The PDK used here is IHP SG13G2 with a modified .lib file: the timing, capacitance and power values were changed, while the .lef, .gds and wire RC files are unchanged. All results below are for the modified .lib, and differ from what the original PDK gives.

$ cat config.mk
export PLATFORM = ihp-sg13g2
export DESIGN_NAME = keyboard_key_decoder_flat
export DESIGN_NICKNAME = d
export VERILOG_FILES = /design/src/rtl/keyboard_key_decoder_if.sv /design/src/rtl/keyboard_key_decoder.sv /design/src/flat_wrapper.sv
export SDC_FILE = /design/constraint.sdc
export NUM_CORES = 1
export LEC_CHECK = 0
export ABC_CLOCK_PERIOD_IN_PS = 1650
export BUFFER_PORTS_ARGS = -buffer_cell sg13g2_buf_1
export CORE_MARGIN = 22
export CORE_UTILIZATION = 58
export DETAILED_ROUTE_END_ITERATION = 10
export GPL_ROUTABILITY_DRIVEN = 0
export HOLD_SLACK_MARGIN = 0.15
export LIB_FILES = /design/modified/sg13g2_stdcell_typ_1p20V_25C.lib
export PLACE_DENSITY = 0.89
export RECOVER_POWER = 100
export REMOVE_ABC_BUFFERS = 1
export SLEW_MARGIN = 10
export SYNTH_ARGS = -nofsm -noshare
export SYNTH_HDL_FRONTEND = slang
export SYNTH_SLANG_ARGS = --single-unit
$ cat constraint.sdc
create_clock -name clk -period 1.65 [get_ports clk]
set_input_delay 0.2475 -clock clk [delete_from_list [all_inputs] [get_ports clk]]
set_output_delay 0.2475 -clock clk [all_outputs]
set_load 0.03 [all_outputs]
$ cat src/rtl/keyboard_key_decoder_if.sv
// keyboard_key_decoder_if: PS/2 byte stream in, held-key levels out.
interface keyboard_key_decoder_if;
   logic [7:0] rx_data;
   logic rx_valid;
   logic rx_error;
   logic key_space;
   logic key_left;
   logic key_right;
   logic key_event;
   modport master (output rx_data, rx_valid, rx_error, input key_space, key_left, key_right, key_event);
   modport slave (input rx_data, rx_valid, rx_error, output key_space, key_left, key_right, key_event);
endinterface

$ cat src/rtl/keyboard_key_decoder.sv
// keyboard_key_decoder: scan-code set 2 make/break decoder producing held space/left/right levels.
module keyboard_key_decoder #(
   parameter int TIMEOUT_CYCLES = 80000,
   parameter bit ENABLE_WASD = 1
) (
   input logic clk,
   input logic rst,
   keyboard_key_decoder_if.slave kb
);
   localparam int CW = $clog2(TIMEOUT_CYCLES);
   localparam logic [CW-1:0] TMAX = CW'(TIMEOUT_CYCLES - 1);
   typedef enum logic [1:0] {IDLE, EXT, BRK, EXT_BRK} state_t;
   state_t state, state_n;
   logic [CW-1:0] cnt, cnt_n;
   logic sp_held, w_held, larrow_held, a_held, rarrow_held, d_held;
   logic sp_n, w_n, larrow_n, a_n, rarrow_n, d_n, ks_n, kl_n, kr_n;
   logic fire, mk, bk, em, eb;
   logic is_sp, is_w, is_a, is_d, is_l, is_r;
   assign fire = kb.rx_valid & ~kb.rx_error;
   assign mk = fire && state == IDLE;
   assign bk = fire && state == BRK;
   assign em = fire && state == EXT;
   assign eb = fire && state == EXT_BRK;
   assign is_sp = kb.rx_data == 8'h29;
   assign is_w = ENABLE_WASD && kb.rx_data == 8'h1D;
   assign is_a = ENABLE_WASD && kb.rx_data == 8'h1C;
   assign is_d = ENABLE_WASD && kb.rx_data == 8'h23;
   assign is_l = kb.rx_data == 8'h6B;
   assign is_r = kb.rx_data == 8'h74;
   // Plain codes only act from IDLE/BRK, arrows only from EXT/EXT_BRK.
   assign sp_n = (sp_held | (mk & is_sp)) & ~(bk & is_sp);
   assign w_n = (w_held | (mk & is_w)) & ~(bk & is_w);
   assign a_n = (a_held | (mk & is_a)) & ~(bk & is_a);
   assign d_n = (d_held | (mk & is_d)) & ~(bk & is_d);
   assign larrow_n = (larrow_held | (em & is_l)) & ~(eb & is_l);
   assign rarrow_n = (rarrow_held | (em & is_r)) & ~(eb & is_r);
   assign ks_n = sp_n | w_n;
   assign kl_n = larrow_n | a_n;
   assign kr_n = rarrow_n | d_n;
   always_comb begin
      state_n = state;
      if (kb.rx_error)
         state_n = IDLE;
      else if (kb.rx_valid)
         state_n = (state == IDLE && kb.rx_data == 8'hE0) ? EXT :
                   (state == IDLE && kb.rx_data == 8'hF0) ? BRK :
                   (state == EXT && kb.rx_data == 8'hF0) ? EXT_BRK : IDLE;
      else if (state != IDLE && cnt == TMAX)
         state_n = IDLE;
      cnt_n = (kb.rx_valid || kb.rx_error || state == IDLE) ? '0 : (cnt == TMAX) ? cnt : cnt + 1'b1;
   end
   always_ff @(posedge clk) begin
      if (rst) begin
         state <= IDLE;
         cnt <= '0;
         {sp_held, w_held, larrow_held, a_held, rarrow_held, d_held} <= '0;
         {kb.key_space, kb.key_left, kb.key_right, kb.key_event} <= '0;
      end else begin
         state <= state_n;
         cnt <= cnt_n;
         {sp_held, w_held, larrow_held, a_held, rarrow_held, d_held} <= {sp_n, w_n, larrow_n, a_n, rarrow_n, d_n};
         {kb.key_space, kb.key_left, kb.key_right} <= {ks_n, kl_n, kr_n};
         kb.key_event <= {ks_n, kl_n, kr_n} != {kb.key_space, kb.key_left, kb.key_right};
      end
   end
endmodule

$ cat src/flat_wrapper.sv
// flat-port wrapper written by rule: the top's interface ports become plain ports
module keyboard_key_decoder_flat 
#(
   parameter int TIMEOUT_CYCLES = 80000,
   parameter bit ENABLE_WASD = 1
)
  (clk, rst, kb_rx_data, kb_rx_valid, kb_rx_error, kb_key_space, kb_key_left, kb_key_right, kb_key_event);
  keyboard_key_decoder_if kb_i ();
  input logic clk;
  input logic rst;
  input wire logic [$bits(kb_i.rx_data)-1:0] kb_rx_data;
  input wire logic [$bits(kb_i.rx_valid)-1:0] kb_rx_valid;
  input wire logic [$bits(kb_i.rx_error)-1:0] kb_rx_error;
  output wire logic [$bits(kb_i.key_space)-1:0] kb_key_space;
  output wire logic [$bits(kb_i.key_left)-1:0] kb_key_left;
  output wire logic [$bits(kb_i.key_right)-1:0] kb_key_right;
  output wire logic [$bits(kb_i.key_event)-1:0] kb_key_event;
  assign kb_i.rx_data = kb_rx_data;
  assign kb_i.rx_valid = kb_rx_valid;
  assign kb_i.rx_error = kb_rx_error;
  assign kb_key_space = kb_i.key_space;
  assign kb_key_left = kb_i.key_left;
  assign kb_key_right = kb_i.key_right;
  assign kb_key_event = kb_i.key_event;
  keyboard_key_decoder #(.TIMEOUT_CYCLES(TIMEOUT_CYCLES), .ENABLE_WASD(ENABLE_WASD)) u_core (.clk(clk), .rst(rst), .kb(kb_i));
endmodule
$ cat ihp-sg13g2_excerpts/config.mk
# Some lines of ihp-sg13g2/config.mk
# The design's config.mk overrides what is set with ?=.
export DONT_USE_CELLS += \
sg13g2_lgcp_1 \
sg13g2_sighold \
sg13g2_slgcp_1 \
sg13g2_dfrbp_2
export CORE_MARGIN ?= 17.5
export PLACE_DENSITY ?= 0.65
export MIN_ROUTING_LAYER    ?= Metal2
export MAX_ROUTING_LAYER    ?= Metal5
$ cat ihp-sg13g2_excerpts/tech.lef
# Some lines of ihp-sg13g2/lef/sg13g2_tech.lef
LAYER Metal2
  TYPE ROUTING ;
  DIRECTION VERTICAL ;
  PITCH 0.48 ;
  WIDTH 0.20 ;
END Metal2
LAYER Metal3
  TYPE ROUTING ;
  DIRECTION HORIZONTAL ;
  PITCH 0.42 ;
  WIDTH 0.20 ;
END Metal3
LAYER Metal4
  TYPE ROUTING ;
  DIRECTION VERTICAL ;
  PITCH 0.48 ;
  WIDTH 0.20 ;
END Metal4
LAYER Metal5
  TYPE ROUTING ;
  DIRECTION HORIZONTAL ;
  PITCH 0.42 ;
  WIDTH 0.20 ;
END Metal5
# Some lines of ihp-sg13g2/lef/sg13g2_stdcell.lef
SITE CoreSite
  CLASS CORE ;
  SIZE 0.48 BY 3.78 ;
END CoreSite
$ cat ihp-sg13g2_excerpts/setRC.tcl
# Some lines of ihp-sg13g2/setRC.tcl
# Resistance in kohm and capacitance in pF, per um of wire. Final timing uses extracted values instead.
set_layer_rc -layer Metal2 -resistance 2.53519E-03 -capacitance 1.69121E-04
set_layer_rc -layer Metal3 -resistance 1.54329E-03 -capacitance 1.82832E-04
set_layer_rc -layer Metal4 -resistance 6.31424E-04 -capacitance 1.66454E-04
set_layer_rc -layer Metal5 -resistance 6.84051E-04 -capacitance 8.57431E-05
set_wire_rc -signal -resistance 2.07259E-03 -capacitance 1.73072E-04
set_wire_rc -clock -resistance 2.48603E-03 -capacitance 1.44812E-04
$ cat ihp-sg13g2_excerpts/modified/cells.lib
/* modified .lib (not the original values) */
/* Excerpt of the modified library that the flow read. It holds, for a selection of cell families,
   the type with the most total area after synthesis of the first run. Some cells of the worst setup
   path after layout of the first run are included. Some of that path's arcs have their delay table,
   with only the index points near the path's slews and loads. Of an arc's conditions, only those
   that set its delay on the path are kept. The other tables are samples, cut to their first index
   points. Other cells, attributes and tables are omitted. */
/* /design/modified/sg13g2_stdcell_typ_1p20V_25C.lib (modified) */
library (sg13g2_stdcell_typ_1p20V_25C) {
  delay_model : table_lookup;
  capacitive_load_unit (1,pf);
  leakage_power_unit : "1pW";
  time_unit : "1ns";
  voltage_unit : "1V";
  nom_voltage : 1.2;
  power_lut_template (POWER_7x7ds1) {
    variable_1 : input_transition_time;
    variable_2 : total_output_net_capacitance;
  }
  lu_table_template (TIMING_DELAY_7x7ds1) {
    variable_1 : input_net_transition;
    variable_2 : total_output_net_capacitance;
  }
  power_lut_template (passive_POWER_7x1ds1) {
    variable_1 : input_transition_time;
  }
  cell (sg13g2_a21oi_1) {
    area : 9.072;
    cell_leakage_power : 119.056;
    pin (Y) {
      direction : "output";
      function : "!((A1*A2)+B1)";
      timing () {
        related_pin : "A1";
        timing_sense : negative_unate;
        timing_type : combinational;
        cell_rise (TIMING_DELAY_7x7ds1) {
          index_1 ("0.0186, 0.0966");
          index_2 ("0.001, 0.0234");
          values ( \
            "0.0356518, 0.135814", \
            "0.0552123, 0.160483" \
          );
        }
      }
    }
    pin (A1) {
      direction : "input";
      capacitance : 0.00310434;
      rise_capacitance : 0.0030755;
      fall_capacitance : 0.00313318;
    }
    pin (A2) {
      direction : "input";
      capacitance : 0.00314097;
      rise_capacitance : 0.00318869;
      fall_capacitance : 0.00309325;
    }
    pin (B1) {
      direction : "input";
      capacitance : 0.00296464;
      rise_capacitance : 0.00303726;
      fall_capacitance : 0.00289202;
    }
  }
  cell (sg13g2_and4_1) {
    area : 14.5152;
    cell_leakage_power : 109.374;
    pin (X) {
      direction : "output";
      function : "(A*B*C*D)";
      timing () {
        related_pin : "D";
        timing_sense : positive_unate;
        timing_type : combinational;
        cell_rise (TIMING_DELAY_7x7ds1) {
          index_1 ("0.0186, 0.0966, 0.174");
          index_2 ("0.0234, 0.039");
          values ( \
            "0.233641, 0.281444", \
            "0.26339, 0.31106", \
            "0.286043, 0.333702" \
          );
        }
      }
    }
    pin (A) {
      direction : "input";
      capacitance : 0.00251196;
      rise_capacitance : 0.00249778;
      fall_capacitance : 0.00252613;
    }
    pin (B) {
      direction : "input";
      capacitance : 0.00264554;
      rise_capacitance : 0.00268208;
      fall_capacitance : 0.00260899;
    }
    pin (C) {
      direction : "input";
      capacitance : 0.00264066;
      rise_capacitance : 0.00268707;
      fall_capacitance : 0.00259425;
    }
    pin (D) {
      direction : "input";
      capacitance : 0.0026491;
      rise_capacitance : 0.00270551;
      fall_capacitance : 0.00259268;
    }
  }
  cell (sg13g2_buf_4) {
    area : 14.5152;
    cell_leakage_power : 273.257;
    pin (X) {
      direction : "output";
      function : "A";
      timing () {
        related_pin : "A";
        timing_sense : positive_unate;
        timing_type : combinational;
        cell_rise (TIMING_DELAY_7x7ds1) {
          index_1 ("0.0186, 0.0966");
          index_2 ("0.001, 0.0936");
          values ( \
            "0.0510211, 0.10546", \
            "0.0810446, 0.136335" \
          );
        }
      }
    }
    pin (A) {
      direction : "input";
      capacitance : 0.00544216;
      rise_capacitance : 0.00567302;
      fall_capacitance : 0.00521131;
    }
  }
  cell (sg13g2_dfrbpq_1) {
    area : 48.9888;
    cell_leakage_power : 627.935;
    pin (Q) {
      direction : "output";
      function : "IQ";
      timing () {
        related_pin : "CLK";
        timing_sense : non_unate;
        timing_type : rising_edge;
        cell_rise (TIMING_DELAY_7x7ds1) {
          index_1 ("0.0186, 0.0966, 0.174");
          index_2 ("0.001, 0.0234, 0.039, 0.0648");
          values ( \
            "0.137555, 0.194969, 0.233087, 0.296333", \
            "0.170617, 0.228538, 0.266758, 0.329688", \
            "0.193206, 0.25102, 0.28923, 0.352151" \
          );
        }
      }
    }
    pin (CLK) {
      direction : "input";
      capacitance : 0.00318513;
      rise_capacitance : 0.00341475;
      fall_capacitance : 0.00291724;
      internal_power () {
        rise_power (passive_POWER_7x1ds1) {
          index_1 ("0.0186, 0.0966");
          values ( \
            "0.0108259, 0.0104473" \
          );
        }
      }
    }
    pin (D) {
      direction : "input";
      capacitance : 0.00163256;
      rise_capacitance : 0.00162096;
      fall_capacitance : 0.00164418;
    }
    pin (RESET_B) {
      direction : "input";
      capacitance : 0.00584966;
      rise_capacitance : 0.00586108;
      fall_capacitance : 0.00584014;
    }
    ff (IQ,IQN) {
      clear : "RESET_B'";
      clocked_on : "CLK";
      next_state : "D";
    }
  }
  cell (sg13g2_inv_1) {
    area : 5.4432;
    cell_leakage_power : 65.5233;
    pin (Y) {
      direction : "output";
      function : "!(A)";
      timing () {
        related_pin : "A";
        timing_sense : negative_unate;
        timing_type : combinational;
        cell_rise (TIMING_DELAY_7x7ds1) {
          index_1 ("0.0186, 0.0966");
          index_2 ("0.001, 0.0234");
          values ( \
            "0.0201534, 0.083199", \
            "0.0390367, 0.124831" \
          );
        }
      }
    }
    pin (A) {
      direction : "input";
      capacitance : 0.00338359;
      rise_capacitance : 0.00344466;
      fall_capacitance : 0.00332254;
    }
  }
  cell (sg13g2_mux2_1) {
    area : 18.144;
    cell_leakage_power : 302.997;
    pin (X) {
      direction : "output";
      function : "(!S*A0)+(S*A1)";
      timing () {
        related_pin : "A0";
        timing_sense : positive_unate;
        timing_type : combinational;
        cell_rise (TIMING_DELAY_7x7ds1) {
          index_1 ("0.0186, 0.0966, 0.174");
          index_2 ("0.001, 0.0234, 0.039");
          values ( \
            "0.0513233, 0.0972002, 0.126037", \
            "0.0743939, 0.120487, 0.149386", \
            "0.0900933, 0.136767, 0.165759" \
          );
        }
      }
    }
    pin (A0) {
      direction : "input";
      capacitance : 0.00372594;
      rise_capacitance : 0.00378283;
      fall_capacitance : 0.00366903;
    }
    pin (A1) {
      direction : "input";
      capacitance : 0.00386538;
      rise_capacitance : 0.00392205;
      fall_capacitance : 0.00380871;
    }
    pin (S) {
      direction : "input";
      capacitance : 0.00676742;
      rise_capacitance : 0.00682943;
      fall_capacitance : 0.0067054;
    }
  }
  cell (sg13g2_nand2_1) {
    area : 7.2576;
    cell_leakage_power : 122.681;
    pin (Y) {
      direction : "output";
      function : "!(A*B)";
    }
    pin (A) {
      direction : "input";
      capacitance : 0.00412688;
      rise_capacitance : 0.00418653;
      fall_capacitance : 0.00406723;
    }
    pin (B) {
      direction : "input";
      capacitance : 0.00425871;
      rise_capacitance : 0.00442732;
      fall_capacitance : 0.00409009;
    }
  }
  cell (sg13g2_nand4_1) {
    area : 10.8864;
    pin (Y) {
      direction : "output";
      function : "!(A*B*C*D)";
      timing () {
        related_pin : "D";
        timing_sense : negative_unate;
        timing_type : combinational;
        cell_fall (TIMING_DELAY_7x7ds1) {
          index_1 ("0.0966, 0.174, 0.3294");
          index_2 ("0.001, 0.0234");
          values ( \
            "0.0924749, 0.246487", \
            "0.107525, 0.266421", \
            "0.129616, 0.300913" \
          );
        }
      }
    }
    pin (A) {
      direction : "input";
      capacitance : 0.00410557;
      rise_capacitance : 0.00415053;
      fall_capacitance : 0.0040606;
    }
    pin (B) {
      direction : "input";
      capacitance : 0.00430479;
      rise_capacitance : 0.00444298;
      fall_capacitance : 0.00416658;
    }
    pin (C) {
      direction : "input";
      capacitance : 0.00433157;
      rise_capacitance : 0.00448794;
      fall_capacitance : 0.0041752;
    }
    pin (D) {
      direction : "input";
      capacitance : 0.00428906;
      rise_capacitance : 0.00446342;
      fall_capacitance : 0.00411471;
    }
  }
  cell (sg13g2_nor2_1) {
    area : 7.2576;
    cell_leakage_power : 74.6312;
    pin (Y) {
      direction : "output";
      function : "!(A+B)";
      timing () {
        related_pin : "B";
        timing_sense : negative_unate;
        timing_type : combinational;
        cell_fall (TIMING_DELAY_7x7ds1) {
          index_1 ("0.0966, 0.174");
          index_2 ("0.001, 0.0234, 0.039");
          values ( \
            "0.0449244, 0.124572, 0.163479", \
            "0.0567253, 0.160323, 0.206116" \
          );
        }
      }
      internal_power () {
        related_pin : "B";
        rise_power (POWER_7x7ds1) {
          index_1 ("0.0186, 0.0966");
          index_2 ("0.001, 0.0234, 0.039");
          values ( \
            "0.0021685, 0.0025741, 0.00257653", \
            "0.00208752, 0.0023282, 0.00236268" \
          );
        }
      }
    }
    pin (A) {
      direction : "input";
      capacitance : 0.00416573;
      rise_capacitance : 0.00412669;
      fall_capacitance : 0.00420478;
    }
    pin (B) {
      direction : "input";
      capacitance : 0.00399911;
      rise_capacitance : 0.00410009;
      fall_capacitance : 0.00389812;
    }
  }
  cell (sg13g2_o21ai_1) {
    area : 9.072;
    cell_leakage_power : 115.242;
    pin (Y) {
      direction : "output";
      function : "!((A1+A2)*B1)";
      timing () {
        related_pin : "A1";
        timing_sense : negative_unate;
        timing_type : combinational;
        cell_rise (TIMING_DELAY_7x7ds1) {
          index_1 ("0.0186, 0.0966, 0.174");
          index_2 ("0.001, 0.0234");
          values ( \
            "0.0681783, 0.2281", \
            "0.0972553, 0.261153", \
            "0.116162, 0.28944" \
          );
        }
      }
    }
    pin (A1) {
      direction : "input";
      capacitance : 0.00367499;
      rise_capacitance : 0.00377596;
      fall_capacitance : 0.00357402;
    }
    pin (A2) {
      direction : "input";
      capacitance : 0.00364125;
      rise_capacitance : 0.00384502;
      fall_capacitance : 0.00343749;
    }
    pin (B1) {
      direction : "input";
      capacitance : 0.0034985;
      rise_capacitance : 0.00359659;
      fall_capacitance : 0.00340041;
    }
  }
  cell (sg13g2_or3_1) {
    area : 12.7008;
    cell_leakage_power : 136.554;
    pin (X) {
      direction : "output";
      function : "(A+B+C)";
      timing () {
        related_pin : "A";
        timing_sense : positive_unate;
        timing_type : combinational;
        cell_rise (TIMING_DELAY_7x7ds1) {
          index_1 ("0.0186, 0.0966");
          index_2 ("0.001, 0.0234, 0.039");
          values ( \
            "0.0697209, 0.142773, 0.18998", \
            "0.113877, 0.187355, 0.234519" \
          );
        }
      }
    }
    pin (A) {
      direction : "input";
      capacitance : 0.00295742;
      rise_capacitance : 0.00296948;
      fall_capacitance : 0.00294537;
    }
    pin (B) {
      direction : "input";
      capacitance : 0.0028815;
      rise_capacitance : 0.00292339;
      fall_capacitance : 0.0028396;
    }
    pin (C) {
      direction : "input";
      capacitance : 0.00273951;
      rise_capacitance : 0.0028493;
      fall_capacitance : 0.00262973;
    }
  }
  cell (sg13g2_tiehi) {
    area : 7.2576;
    cell_leakage_power : 77.2279;
    pin (L_HI) {
      direction : "output";
      function : "1";
    }
  }
  cell (sg13g2_xnor2_1) {
    area : 14.5152;
    pin (Y) {
      direction : "output";
      function : "!(A^B)";
      timing () {
        related_pin : "B";
        timing_sense : positive_unate;
        timing_type : combinational;
        when : "A";
        cell_rise (TIMING_DELAY_7x7ds1) {
          index_1 ("0.0186, 0.0966");
          index_2 ("0.001, 0.0234, 0.039");
          values ( \
            "0.0850899, 0.16862, 0.22213", \
            "0.125414, 0.210828, 0.264835" \
          );
        }
      }
    }
    pin (A) {
      direction : "input";
      capacitance : 0.00668993;
      rise_capacitance : 0.00672943;
      fall_capacitance : 0.00665043;
    }
    pin (B) {
      direction : "input";
      capacitance : 0.00605509;
      rise_capacitance : 0.00608044;
      fall_capacitance : 0.00602974;
    }
  }
  cell (sg13g2_xor2_1) {
    area : 14.5152;
    cell_leakage_power : 177.424;
    pin (X) {
      direction : "output";
      function : "(A^B)";
      internal_power () {
        related_pin : "B";
        rise_power (POWER_7x7ds1) {
          index_1 ("0.0186, 0.0966, 0.174");
          index_2 ("0.001, 0.0234");
          values ( \
            "0.00883164, 0.00831126", \
            "0.00796554, 0.00789654", \
            "0.00777209, 0.00779842" \
          );
        }
      }
    }
    pin (A) {
      direction : "input";
      capacitance : 0.00683687;
      rise_capacitance : 0.00691824;
      fall_capacitance : 0.00675549;
    }
    pin (B) {
      direction : "input";
      capacitance : 0.00611138;
      rise_capacitance : 0.00620796;
      fall_capacitance : 0.0060148;
    }
  }
}
# results with the modified .lib
# Word-level counts from Yosys, hierarchy flattened
# Index checks and enable logic that the tools add are counted.
# op_classes
mux	5
reduce_logical	15
add_sub_neg	1
bitwise_logic	35
n_eq_ne	13
# ops
cell	count
bitwise AND 1 bit	19
adder 17 x 1 -> 17 bit, second input constant	1
== test 17 bit, second input constant	1
== test 8 x 5 -> 1 bit, second input constant	2
== test 8 x 6 -> 1 bit, second input constant	2
== test 8 x 7 -> 1 bit, second input constant	2
== test 8 bit, second input constant	2
two-way mux 2 bit	5
OR 1 bit	9
logical AND 1 bit	8
NOT 1 bit	7
== test 2 bit, second input constant	2
nonzero test 2 bit	2
OR reduction 2 bit	2
inequality test 3 bit	1
== test 2 x 1 -> 1 bit, second input constant	1
logical NOT 2 bit	1
logical OR 1 bit	2
# totals
out_inout_bits	4
reg_bits	29
word_cells	81

# Depth between registers and ports, before layout
# Gate-level depths: netlist of the first run.
# depth
word_depth	8
depth_mapped	9

# Least setup slack after synthesis of the first run
# Ideal clock, no wire load.
# synth_path
kind	reg-to-reg
start	reg u_core.cnt[1]
end	reg u_core.cnt[16]
n_path_buf	2
t_arrival_ns	1.281
synth_period_minus_slack_ns	1.390
slack_ns	0.260
path_stages_with_launch	10
path_cell_list	dfrbpq_1 > and4_2 > and3_1 > buf_4 > and4_1 > buf_4 > nand4_1 > nor2_2 > xnor2_1 > nor2_1
# synth_via
elab_chain_len	1
word_cells_on_any_way	2
cone_classes	add/sub: 1; eq/ne: 1
# synth_rtl
item	line	rtl
start: declaration	keyboard_key_decoder.sv:14	logic [CW-1:0] cnt, cnt_n;
start signal: assignment	keyboard_key_decoder.sv:60	cnt <= cnt_n;
adder 17 x 1 -> 17 bit / == test 17 bit (equally long branches)	keyboard_key_decoder.sv:50	cnt_n = (kb.rx_valid || kb.rx_error || state == IDLE) ? '0 : (cnt == TMAX) ? cnt : cnt + 1'b1;
# Several ways; a longest one is shown, not always the timed one.
# A chain may end at the register's enable or synchronous reset.

# Worst setup path after layout of the first run
# Same ends and word-level chain as after synthesis.

# The excerpt's cells in the synthesized netlist of the first run
# synth_cells_by_type
lib_cell	count	area_um2
dfrbpq_1	29	1420.7
nor2_1	21	152.4
xor2_1	10	145.2
a21oi_1	13	117.9
nand2_1	10	72.6
xnor2_1	5	72.6
o21ai_1	7	63.5
or3_1	5	63.5
inv_1	10	54.4
nand4_1	4	43.5
mux2_1	2	36.3
and4_1	2	29.0
buf_4	2	29.0
tiehi	1	7.3
other types (14)	43	430.0
total	164	2737.9

# Slew, load and delay along the final worst setup path of the first run
# Extracted parasitics: loads include the wires, and delays are computed at the effective capacitance, not at the whole load.
# layout_launch
kind	reg-to-reg
launch_clock_arrival_ns	0.1708
# layout_arcs
lib_cell	arc	edge_in_out	wire_delay_in_ns	input_slew_ns	load_pF	cell_delay_ns	t_out_ns
dfrbpq_1	CLK to Q	rise to rise	0.0000	0.0350	0.0239	0.2032	0.3739
and4_1	B to X	rise to rise	0.0002	0.0907	0.0232	0.2492	0.6233
and3_1	B to X	rise to rise	0.0003	0.1188	0.0087	0.1707	0.7943
and4_1	D to X	rise to rise	0.0001	0.0557	0.0325	0.2753	1.0696
nand4_1	D to Y	rise to fall	0.0004	0.1554	0.0178	0.2225	1.2926
nor2_2	B to Y	fall to rise	0.0001	0.1961	0.0080	0.1003	1.3930
xnor2_1	B to Y	rise to rise	0.0001	0.0804	0.0073	0.1410	1.5340
nor2_1	B to Y	rise to fall	0.0001	0.1184	0.0036	0.0583	1.5924
# layout_capture
t_arrival_ns	1.5925
required_ns	1.7188
slack_ns	0.1263

# results with the modified .lib
==> impl_metrics.py, run 1 <==
metrics = {
    "sta": {
        "finalClockSkew_ns": 0.00465,
        "max_freq_mhz": 656,
        "period_share_pct": 92.3,
        "hold_violations": 0,
        "min_period_ns": 1.52,
        "timing.final.max_slew_violations": 0,
        "worstMarginPinSlew_ns": 0.247,
        "drv_fanout": 0,
        "grt_setup_unrepaired": "no",
        "setup_viol": 0,
        "relSlewSlack_pct": 90.2,
        "hold_ws_ns": 0.226,
        "setup_tns_ns": 0,
    },
    "global_route": {
        "grt.overflow.total": 0,
        "grt_antenna_before_repair": 0,
        "grt_pass1_wl_um": 7040,
        "grt_pass1_vias": 1237,
        "grt_max_degree": 9,
        "grt_use_total_pct": 5.16,
    },
    "power_and_ir_drop": {
        "seqPwrFrac_pct": 75.0,
        "p_leak_nw": 114,
        "power_switching_mw": 0.200,
        "clockPowerShare_pct": 22.2,
        "powerDensity_mw_per_mm2": 396,
        "combPwrFrac_pct": 2.8,
        "p_int_mw": 1.04,
        "ir_worst_vdd_v": 0.00221,
        "switching_share_pct": 16.1,
    },
    "final_layout": {
        "area_growth_pct": 14.4,
        "mostFrequentLayoutCells": "29 x dfrbpq_1, 29 x tiehi, 21 x nor2_1, 20 x buf_1",
        "layout.nets": 230,
        "drive_above_1_share_pct": 4.57,
        "antennaDiodeCount": 0,
        "fin_util_pct": 71.5,
    },
    "clock_network": {
        "cts_max_level": 3,
        "hold_buffers": 0,
        "cts_resized": 0,
        "clockRootBuffer": "buf_2",
        "cts_setup_buffers": 0,
        "clkSinkCount": 29,
        "cts.clk_slew.worst_paths_ns": 0.04,
        "cts_inserted_buffers": 9,
        "insertion_delay_ns": 0.18,
        "clock_path_buffers": 2,
        "cts_tree": "built",
    },
    "routing": {
        "viasPerCell": 5.50,
        "first_pass_iters": 4,
        "via_count": 1204,
        "drtAntennaViolNets": 0,
        "drt_iter0_markers": 107,
        "wirelength_um": 4230,
        "post_drt_wl_per_cell_um": 19.3,
        "route.detailed.drc": 0,
    },
    "hold_path": {
        "min_path_type": "in -> reg",
    },
    "critical_path": {
        "path_max_fanout": 6,
        "crit_arrival_ns": 1.59,
        "startpoint_type": "flip-flop",
        "worstPathRequired_ns": 1.72,
        "cpMostUsedCell": "and4_1",
        "critPathKind": "reg -> reg",
        "r2r_slack_ns": 0.13,
        "worstPathCellList": "and4_1, and3_1, and4_1, nand4_1, nor2_2, xnor2_1, nor2_1",
        "endpoint_kind": "flip-flop",
        "worst_path_largest_cell_delay_ns": 0.28,
        "cp_slowest_cell": "and4_1",
    },
    "floorplanning": {
        "coreArea_sq_mm": 0.00438,
        "start_util_pct": 62.5,
        "nWellTaps": 0,
        "die_w_um": 113,
        "design.portCount": 16,
        "rows": 17,
        "fp.dieH_um": 113,
        "die-area_sq_mm": 0.0127,
    },
    "yosys": {
        "synth_seq_cells": 29,
        "syn_avg_cell_area_sq_um": 16.7,
        "yosysUniqueCellTypes": 28,
        "syn_inst": 164,
        "yosysSeqAreaShare_pct": 51.9,
        "syn_area_sq_mm": 0.00274,
        "yosys_warnings": 1,
    },
    "status": {
        "status": "complete, no violations",
    },
    "placed_design": {
        "hpwl_um": 3380,
        "portBuffers": 15,
    },
    "run": {
        "max-cap-violations": 0,
    },
}
==> per-layer routing <==
layer | part of all wire, % | track usage, % | wire, um | up-vias
Metal5 | 0 | 0 | 0 | -
Metal2 | 59 | 14.5 | 2500 | 513
Metal3 | 37 | 6.95 | 1570 | 32
Metal1 | - | - | - | 659
Metal4 | 3.9 | 0.269 | 165 | 0
==> cells by family after synthesis <==
group                  synth area share, %
multiplexers                          1.33
XOR/XNOR                              7.95
AND/OR/NAND/NOR                       27.7
other                                0.265
buffers and inverters                 3.84
AO/OA/AOI/OAI                         7.02
flip-flops                            51.9
==> worst paths after layout <==
path                            depth (start not counted)                        endpoint                        from
worst max-delay path                                    7     u_core.cnt[16]$_SDFFE_PP0N_  u_core.cnt[1]$_SDFFE_PP0N_
worst max register to register                          7     u_core.cnt[16]$_SDFFE_PP0N_  u_core.cnt[1]$_SDFFE_PP0N_
worst min-delay path                                    2  u_core.kb.key_event$_SDFF_PP0_                         rst
worst min register to register                          2      u_core.cnt[6]$_SDFFE_PP0N_  u_core.cnt[6]$_SDFFE_PP0N_
==> registers in the layout (all words and copies together) (netlist names) <==
name and count:
u_core.kb.key_left 1, u_core.sp_held 1, u_core.kb.key_event 1, u_core.w_held 1
u_core.rarrow_held 1, u_core.a_held 1, u_core.cnt 17, u_core.d_held 1
u_core.kb.key_space 1, u_core.state 2, u_core.kb.key_right 1, u_core.larrow_held 1
==> power by group through the flow <==
stage	sequential, mW	clock (mW)	combinational [mW]
after global placement	0.942	0	0.0327
after CTS	0.931	0.285	0.0334
after global routing	0.930	0.316	0.0396
after detailed placement	0.942	0	0.0334
final	0.932	0.275	0.0348
after floorplan	0.942	0	0.0168
==> worst max-delay path: cells and delay by family (launching register included) <==
kind                      cells  cell delay [ns]
DFF                           1             0.20
xor gates and xnor gates      1             0.14
and+or+nand+nor               6             1.08
==> layout make-up <==
class | count | area, sq um
clock buffer | 9 | 81.6
clock inverter | 3 | 16.3
fill | 204 | 1250
inverter | 10 | 54.4
multi-input combinational | 119 | 1200
sequential | 29 | 1420
tie | 29 | 210
timing repair buffer | 20 | 145
==> through the flow <==
stage / cell area (sq um) / setup WS, ns / total power [mW] / cells
2_1_floorplan: 2890 / 0.193 / 0.959 / 187
3_3_place_gp: 3040 / 0.182 / 0.974 / 207
3_5_place_dp: 3040 / 0.170 / 0.975 / 207
4_1_cts: 3130 / 0.160 / 1.25 / 219
5_1_grt: 3130 / 0.0466 / 1.29 / 219
6_report: 3130 / 0.126 / 1.24 / 219
==> synthesized netlist by cell type <==
| cell type | n | area (sq um) |
|---|---|---|
| a21oi_1 | 13 | 118 |
| a22oi_1 | 1 | 10.8 |
| and2_1 | 3 | 27.2 |
| and3_1 | 2 | 25.4 |
| and4_1 | 2 | 29.0 |
| and4_2 | 1 | 16.3 |
| buf_1 | 3 | 21.8 |
| buf_4 | 2 | 29.0 |
| dfrbpq_1 | 29 | 1420 |
| inv_1 | 10 | 54.4 |
| mux2_1 | 2 | 36.3 |
| nand2_1 | 10 | 72.6 |
| nand2b_1 | 5 | 45.4 |
| nand3_1 | 7 | 63.5 |
| nand3b_1 | 2 | 25.4 |
| nand4_1 | 4 | 43.5 |
| nor2_1 | 21 | 152 |
| nor2_2 | 1 | 10.9 |
| nor2b_1 | 3 | 27.2 |
| nor3_1 | 5 | 45.4 |
| nor4_1 | 5 | 54.4 |
| o21ai_1 | 7 | 63.5 |
| or2_1 | 3 | 27.2 |
| or3_1 | 5 | 63.5 |
| or4_1 | 2 | 29.0 |
| tiehi | 1 | 7.26 |
| xnor2_1 | 5 | 72.6 |
| xor2_1 | 10 | 145 |
Note: power is estimated with default switching activity, not from simulation.
==> run 2, diff against run 1 <==
- ABC_CLOCK_PERIOD_IN_PS: 1650 -> 1850
- CORE_UTILIZATION: 58 -> 60
- PLACE_DENSITY: 0.89 -> 0.91
- clock period: 1.65 -> 1.85 ns (I/O delays scaled with it)
# results with the modified .lib
==> run 2 against run 1 <==
  * Via count is 0.75% higher
  * First-iteration DRC count shrank 34%
  * Wire length is 1.8% higher
  * Largest cell class unchanged
  * Clock power is 10% lower
  * Critical path depth did not move
  * Die area shrank 2.0%
  * Highest routed layer unchanged
  * Sequential share of layout area increased by 0.11 points
  * Global-route usage hardly changed
  * Core utilization up 0.85 points
  * Clock-buffer cell count is the same
  * Critical endpoint unchanged
==> impl_metrics.py, run 2 (synthesized netlist as in run 1, its figures left out) <==
metrics = {
    "status": {
        "status": "complete, no violations",
    },
    "routing": {
        "drtAntennaViolNets": 0,
        "route.detailed.drc": 0,
        "metal2Wirelength_um": 2500,
        "viasPerCell": 5.56,
        "metal3_length_um": 1670,
        "via_count": 1213,
        "first_pass_iters": 4,
        "drt_iter0_markers": 71,
        "wirelength_um": 4310,
        "post_drt_wl_per_cell_um": 19.8,
        "wl_metal4_um": 139,
    },
    "floorplanning": {
        "fp.dieH_um": 112,
        "coreArea_sq_mm": 0.00432,
        "die_w_um": 112,
        "die-area_sq_mm": 0.0124,
        "design.portCount": 16,
        "nWellTaps": 0,
        "start_util_pct": 63.4,
        "rows": 17,
    },
    "final_layout": {
        "largest_registers": "u_core.cnt: 17 flops, u_core.state: 2 flops",
        "antennaDiodeCount": 0,
        "area_growth_pct": 14.1,
        "largest_register": "u_core.cnt",
        "layout.nets": 229,
        "drive_above_1_share_pct": 4.59,
        "mostFrequentLayoutCells": "29 x dfrbpq_1, 29 x tiehi, 21 x nor2_1, 19 x buf_1",
        "fin_util_pct": 72.4,
        "largest_reg_flops": 17,
    },
    "sta": {
        "max_freq_mhz": 619,
        "period_share_pct": 87.3,
        "setup_viol": 0,
        "timing.final.max_slew_violations": 0,
        "worstMarginPinSlew_ns": 0.218,
        "setup_tns_ns": 0,
        "finalClockSkew_ns": 0.00672,
        "drv_fanout": 0,
        "grt_setup_unrepaired": "no",
        "relSlewSlack_pct": 91.3,
        "min_period_ns": 1.61,
        "hold_violations": 0,
    },
    "power_and_ir_drop": {
        "ir_worst_vdd_v": 0.00299,
        "powerDensity_mw_per_mm2": 355,
        "p_leak_nw": 112,
    },
    "critical_path": {
        "r2r_slack_ns": 0.24,
        "worst_path_largest_cell_delay_ns": 0.31,
        "r2r-end": "u_core.cnt[16]$_SDFFE_PP0N_",
        "startpoint_type": "flip-flop",
        "worstPathRequired_ns": 1.92,
        "r2r-start": "u_core.cnt[1]$_SDFFE_PP0N_",
        "endpoint_kind": "flip-flop",
        "cp_slowest_cell": "and4_1",
        "path_max_fanout": 7,
        "critPathKind": "reg -> reg",
        "cpMostUsedCell": "and4_1",
        "worstPathCellList": "and4_1, and3_1, and4_1, nand4_1, nor2_2, xnor2_1, nor2_1",
        "r2r_cells": 7,
        "crit_arrival_ns": 1.68,
    },
    "clock_network": {
        "cts_tree": "built",
        "clkSinkCount": 29,
        "clockRootBuffer": "buf_2",
        "hold_buffers": 0,
        "cts.clk_slew.worst_paths_ns": 0.04,
        "cts_inserted_buffers": 9,
        "cts_setup_buffers": 0,
        "insertion_delay_ns": 0.18,
        "clock_path_buffers": 2,
        "cts_resized": 0,
        "cts_max_level": 3,
    },
    "global_route": {
        "grt.overflow.total": 0,
        "grt_antenna_before_repair": 0,
        "grt_use_total_pct": 5.15,
        "grt_pass1_wl_um": 6930,
        "grt_max_degree": 9,
        "grt_pass1_vias": 1212,
    },
    "hold_path": {
        "min_path_type": "in -> reg",
        "worstHoldEndpoint": "u_core.state[1]$_SDFFE_PP0P_",
        "min_delay_path_depth": 2,
        "holdCritStartpoint": "kb_rx_error",
    },
    "placed_design": {
        "hpwl_um": 3470,
        "portBuffers": 15,
    },
    "run": {
        "max-cap-violations": 0,
    },
}
## run 2: cell types whose count changed in the layout (fill, tap and decap cells not counted)
cell	previous run	this run
buf_1	20	19
## run 2: layer usage
layer / global-route usage (%) / share of wire (%) / vias to the layer above
Metal4: 0.155 / 3.2 / 0
Metal2: 14.4 / 58 / 522
Metal3: 7.03 / 39 / 37
Metal5: 0 / 0 / -
Metal1: - / - / 654
## run 2: power by group
group	switching (mW)	internal, mW
Clock	0.156	0.0908
Sequential	0.000146	0.831
Combinational	0.0249	0.00713
## run 2: worst max path at each step
stage / startpoint / endpoint / cells past startpoint / slack (ns)
2_1_floorplan: u_core.cnt[1]$_SDFFE_PP0N_ / u_core.cnt[16]$_SDFFE_PP0N_ / 7 / 0.39
6_report: u_core.cnt[1]$_SDFFE_PP0N_ / u_core.cnt[16]$_SDFFE_PP0N_ / 7 / 0.24
3_5_place_dp: u_core.cnt[1]$_SDFFE_PP0N_ / u_core.cnt[16]$_SDFFE_PP0N_ / 7 / 0.28
5_1_grt: u_core.cnt[1]$_SDFFE_PP0N_ / u_core.cnt[16]$_SDFFE_PP0N_ / 7 / 0.13
4_1_cts: u_core.cnt[1]$_SDFFE_PP0N_ / u_core.cnt[16]$_SDFFE_PP0N_ / 7 / 0.27
3_3_place_gp: u_core.cnt[1]$_SDFFE_PP0N_ / u_core.cnt[16]$_SDFFE_PP0N_ / 7 / 0.36
## run 2: cell type report
class	count	area, sq um
inverter	10	54.4
tie	29	210
sequential	29	1420
timing repair buffer	19	138
clock buffer	9	81.6
fill	180	1190
multi-input combinational	119	1200
clock inverter	3	16.3
## run 2: per-stage QoR
stage	setup slack, ns	hold slack (ns)	area [sq um]	std cells	total power [mW]
5_1_grt	0.129	0.247	3120	218	1.14
3_5_place_dp	0.284	0.254	3030	206	0.870
2_1_floorplan	0.393	0.235	2890	187	0.855
3_3_place_gp	0.355	0.249	3030	206	0.869
6_report	0.236	0.253	3120	218	1.11
4_1_cts	0.266	0.249	3130	218	1.11
## run 2: worst max-delay path, delay by kind of cell, from the launching register on
| family | cells | cell delay, ns |
|---|---|---|
| xor gates and xnor gates | 1 | 0.13 |
| DFF | 1 | 0.20 |
| and+or+nand+nor | 6 | 1.18 |
==> run 3, diff against run 2 <==
- BUFFER_PORTS_ARGS: -buffer_cell sg13g2_buf_1 -> default
- DONT_BUFFER_PORTS: default -> 1
- PLACE_DENSITY: 0.91 -> 0.86
# results with the modified .lib
==> run 3 against run 2 <==
  * Combinational power down 27%
  * Clock skew down 0.0032 ns
  * Total power down 0.86%
  * Cell area shrank 2.4%
  * Clock power about the same
  * Hold slack lost 0.093 ns
  * First-iteration DRC count is 18% higher
  * Flip-flop and latch count unchanged
==> impl_metrics.py, run 3 (synthesized netlist as in run 1, its figures left out) <==
metrics = {
    "clock_network": {
        "cts_max_level": 3,
        "clkSinkCount": 29,
        "cts_tree": "built",
        "clockRootBuffer": "buf_2",
        "insertion_delay_ns": 0.17,
        "cts.clk_slew.worst_paths_ns": 0.04,
        "cts_inserted_buffers": 9,
        "clock_path_buffers": 2,
    },
    "power_and_ir_drop": {
        "seqPwrFrac_pct": 75.5,
        "power_switching_mw": 0.172,
        "switching_share_pct": 15.6,
        "ir_worst_vdd_v": 0.00193,
        "clockPowerShare_pct": 22.3,
        "powerDensity_mw_per_mm2": 361,
        "p_int_mw": 0.928,
        "combPwrFrac_pct": 2.1,
        "p_leak_nw": 114,
    },
    "critical_path": {
        "path_max_fanout": 7,
        "startpoint_type": "flip-flop",
        "worstPathRequired_ns": 1.92,
        "endpoint_kind": "flip-flop",
        "crit_arrival_ns": 1.68,
        "critPathKind": "reg -> reg",
    },
    "final_layout": {
        "mostFrequentLayoutCells": "29 x dfrbpq_1, 29 x tiehi, 21 x nor2_1, 13 x inv_1, 13 x a21oi_1",
        "largest_register": "u_core.cnt",
        "area_growth_pct": 11.4,
        "fin_util_pct": 70.6,
        "largest_registers": "u_core.cnt: 17 flops, u_core.state: 2 flops",
        "antennaDiodeCount": 0,
        "postLayoutCellArea_sq_mm": 0.00305,
        "nFillCells": 201,
        "layout.nets": 215,
        "largest_reg_flops": 17,
        "drive_above_1_share_pct": 4.90,
    },
    "global_route": {
        "grt.overflow.total": 0,
        "grt_pass1_vias": 1116,
        "busiest_layer": "Metal2",
        "grt_max_degree": 12,
        "grtUsagemetal3_pct": 6.66,
        "grt_pass1_wl_um": 6800,
        "grtUsagemetal2_pct": 15.0,
        "grt_util_metal4_pct": 0,
        "grt_antenna_before_repair": 0,
        "grt_use_total_pct": 5.14,
    },
    "placed_design": {
        "hpwl_um": 3240,
        "placed_area_sq_mm": 0.00290,
        "portBuffers": 0,
        "dp_slack_ns": 0.275,
    },
    "sta": {
        "grt_setup_unrepaired": "no",
        "period_share_pct": 87.0,
        "finalClockSkew_ns": 0.00355,
        "timing.final.max_slew_violations": 0,
        "min_period_ns": 1.61,
        "max_freq_mhz": 621,
        "relSlewSlack_pct": 84.4,
        "hold_violations": 0,
        "worst_slack_ns": 0.240,
        "worstMarginPinSlew_ns": 0.391,
        "setup_tns_ns": 0,
        "drv_fanout": 0,
        "setup_viol": 0,
    },
    "routing": {
        "wirelength_um": 4310,
        "viasPerCell": 5.80,
        "wl_metal4_um": 204,
        "drtAntennaViolNets": 0,
        "via_count": 1183,
        "post_drt_wl_per_cell_um": 21.1,
        "first_pass_iters": 4,
        "metal2Wirelength_um": 2480,
        "route.detailed.drc": 0,
        "metal3_length_um": 1630,
        "drt_iter0_markers": 84,
    },
    "floorplanning": {
        "die_w_um": 112,
        "start_util_pct": 63.4,
        "rows": 17,
        "die-area_sq_mm": 0.0124,
        "coreArea_sq_mm": 0.00432,
        "nWellTaps": 0,
        "design.portCount": 16,
        "fp.dieH_um": 112,
    },
    "run": {
        "max-cap-violations": 0,
    },
    "hold_path": {
        "min_path_type": "in -> reg",
    },
    "status": {
        "status": "complete, no violations",
    },
}
==> run 3: layout make-up <==
type                    instances  area, sq um  share of cell area [%]
clock buffers                   9         81.6                    2.68
multi-input cells             119         1200                    39.4
repair buffers                  5         63.5                    2.08
flip-flops and latches         29         1420                    46.6
inverters                      10         54.4                    1.78
tie cells                      29          210                    6.90
clock inverters                 3         16.3                   0.535
==> run 3: worst max-delay path, cell delays in order (launching register included) <==
cell	delay, ns
dfrbpq_1	0.20
and4_1	0.24
and3_1	0.24
and4_1	0.30
nand4_1	0.21
nor2_2	0.11
xnor2_1	0.15
nor2_1	0.06
==> run 3: final timing paths <==
kind                               from                           end  slack [ns]  cells after the start
max          u_core.cnt[1]$_SDFFE_PP0N_   u_core.cnt[16]$_SDFFE_PP0N_        0.24                      7
min                         kb_rx_error  u_core.state[0]$_SDFFE_PP0P_        0.16                      1
max reg2reg  u_core.cnt[1]$_SDFFE_PP0N_   u_core.cnt[16]$_SDFFE_PP0N_        0.24                      7
min reg2reg  u_core.cnt[6]$_SDFFE_PP0N_    u_core.cnt[6]$_SDFFE_PP0N_        0.27                      2
==> run 3: timing repair <==
item / in CTS / in global routing
setup buffers: 0 / 0
resized for setup: 0 / 0
endpoints found under the hold margin: 2 / 5
hold buffers: 1 / 2
==> run 3: per-layer routing <==
metal | vias up | part of all wire (%)
Metal5 | - | 0
Metal4 | 0 | 4.7
Metal3 | 40 | 38
Metal2 | 516 | 58
Metal1 | 627 | -
==> run 3: stage by stage <==
stage / hold slack [ns] / instances / power (mW)
floorplan: 0.235 / 187 / 0.855
global placement: 0.254 / 189 / 0.856
detailed placement: 0.261 / 189 / 0.857
CTS: 0.151 / 202 / 1.10
global route: 0.151 / 204 / 1.13
finish: 0.161 / 204 / 1.10
==> run 3: power groups by stage <==
| stage | logic, mW | clock network, mW | registers, mW |
|---|---|---|---|
| after floorplan | 0.0150 | 0 | 0.840 |
| after global placement | 0.0159 | 0 | 0.840 |
| after detailed placement | 0.0166 | 0 | 0.840 |
| after CTS | 0.0182 | 0.256 | 0.831 |
| after global routing | 0.0264 | 0.276 | 0.830 |
| final | 0.0235 | 0.246 | 0.831 |
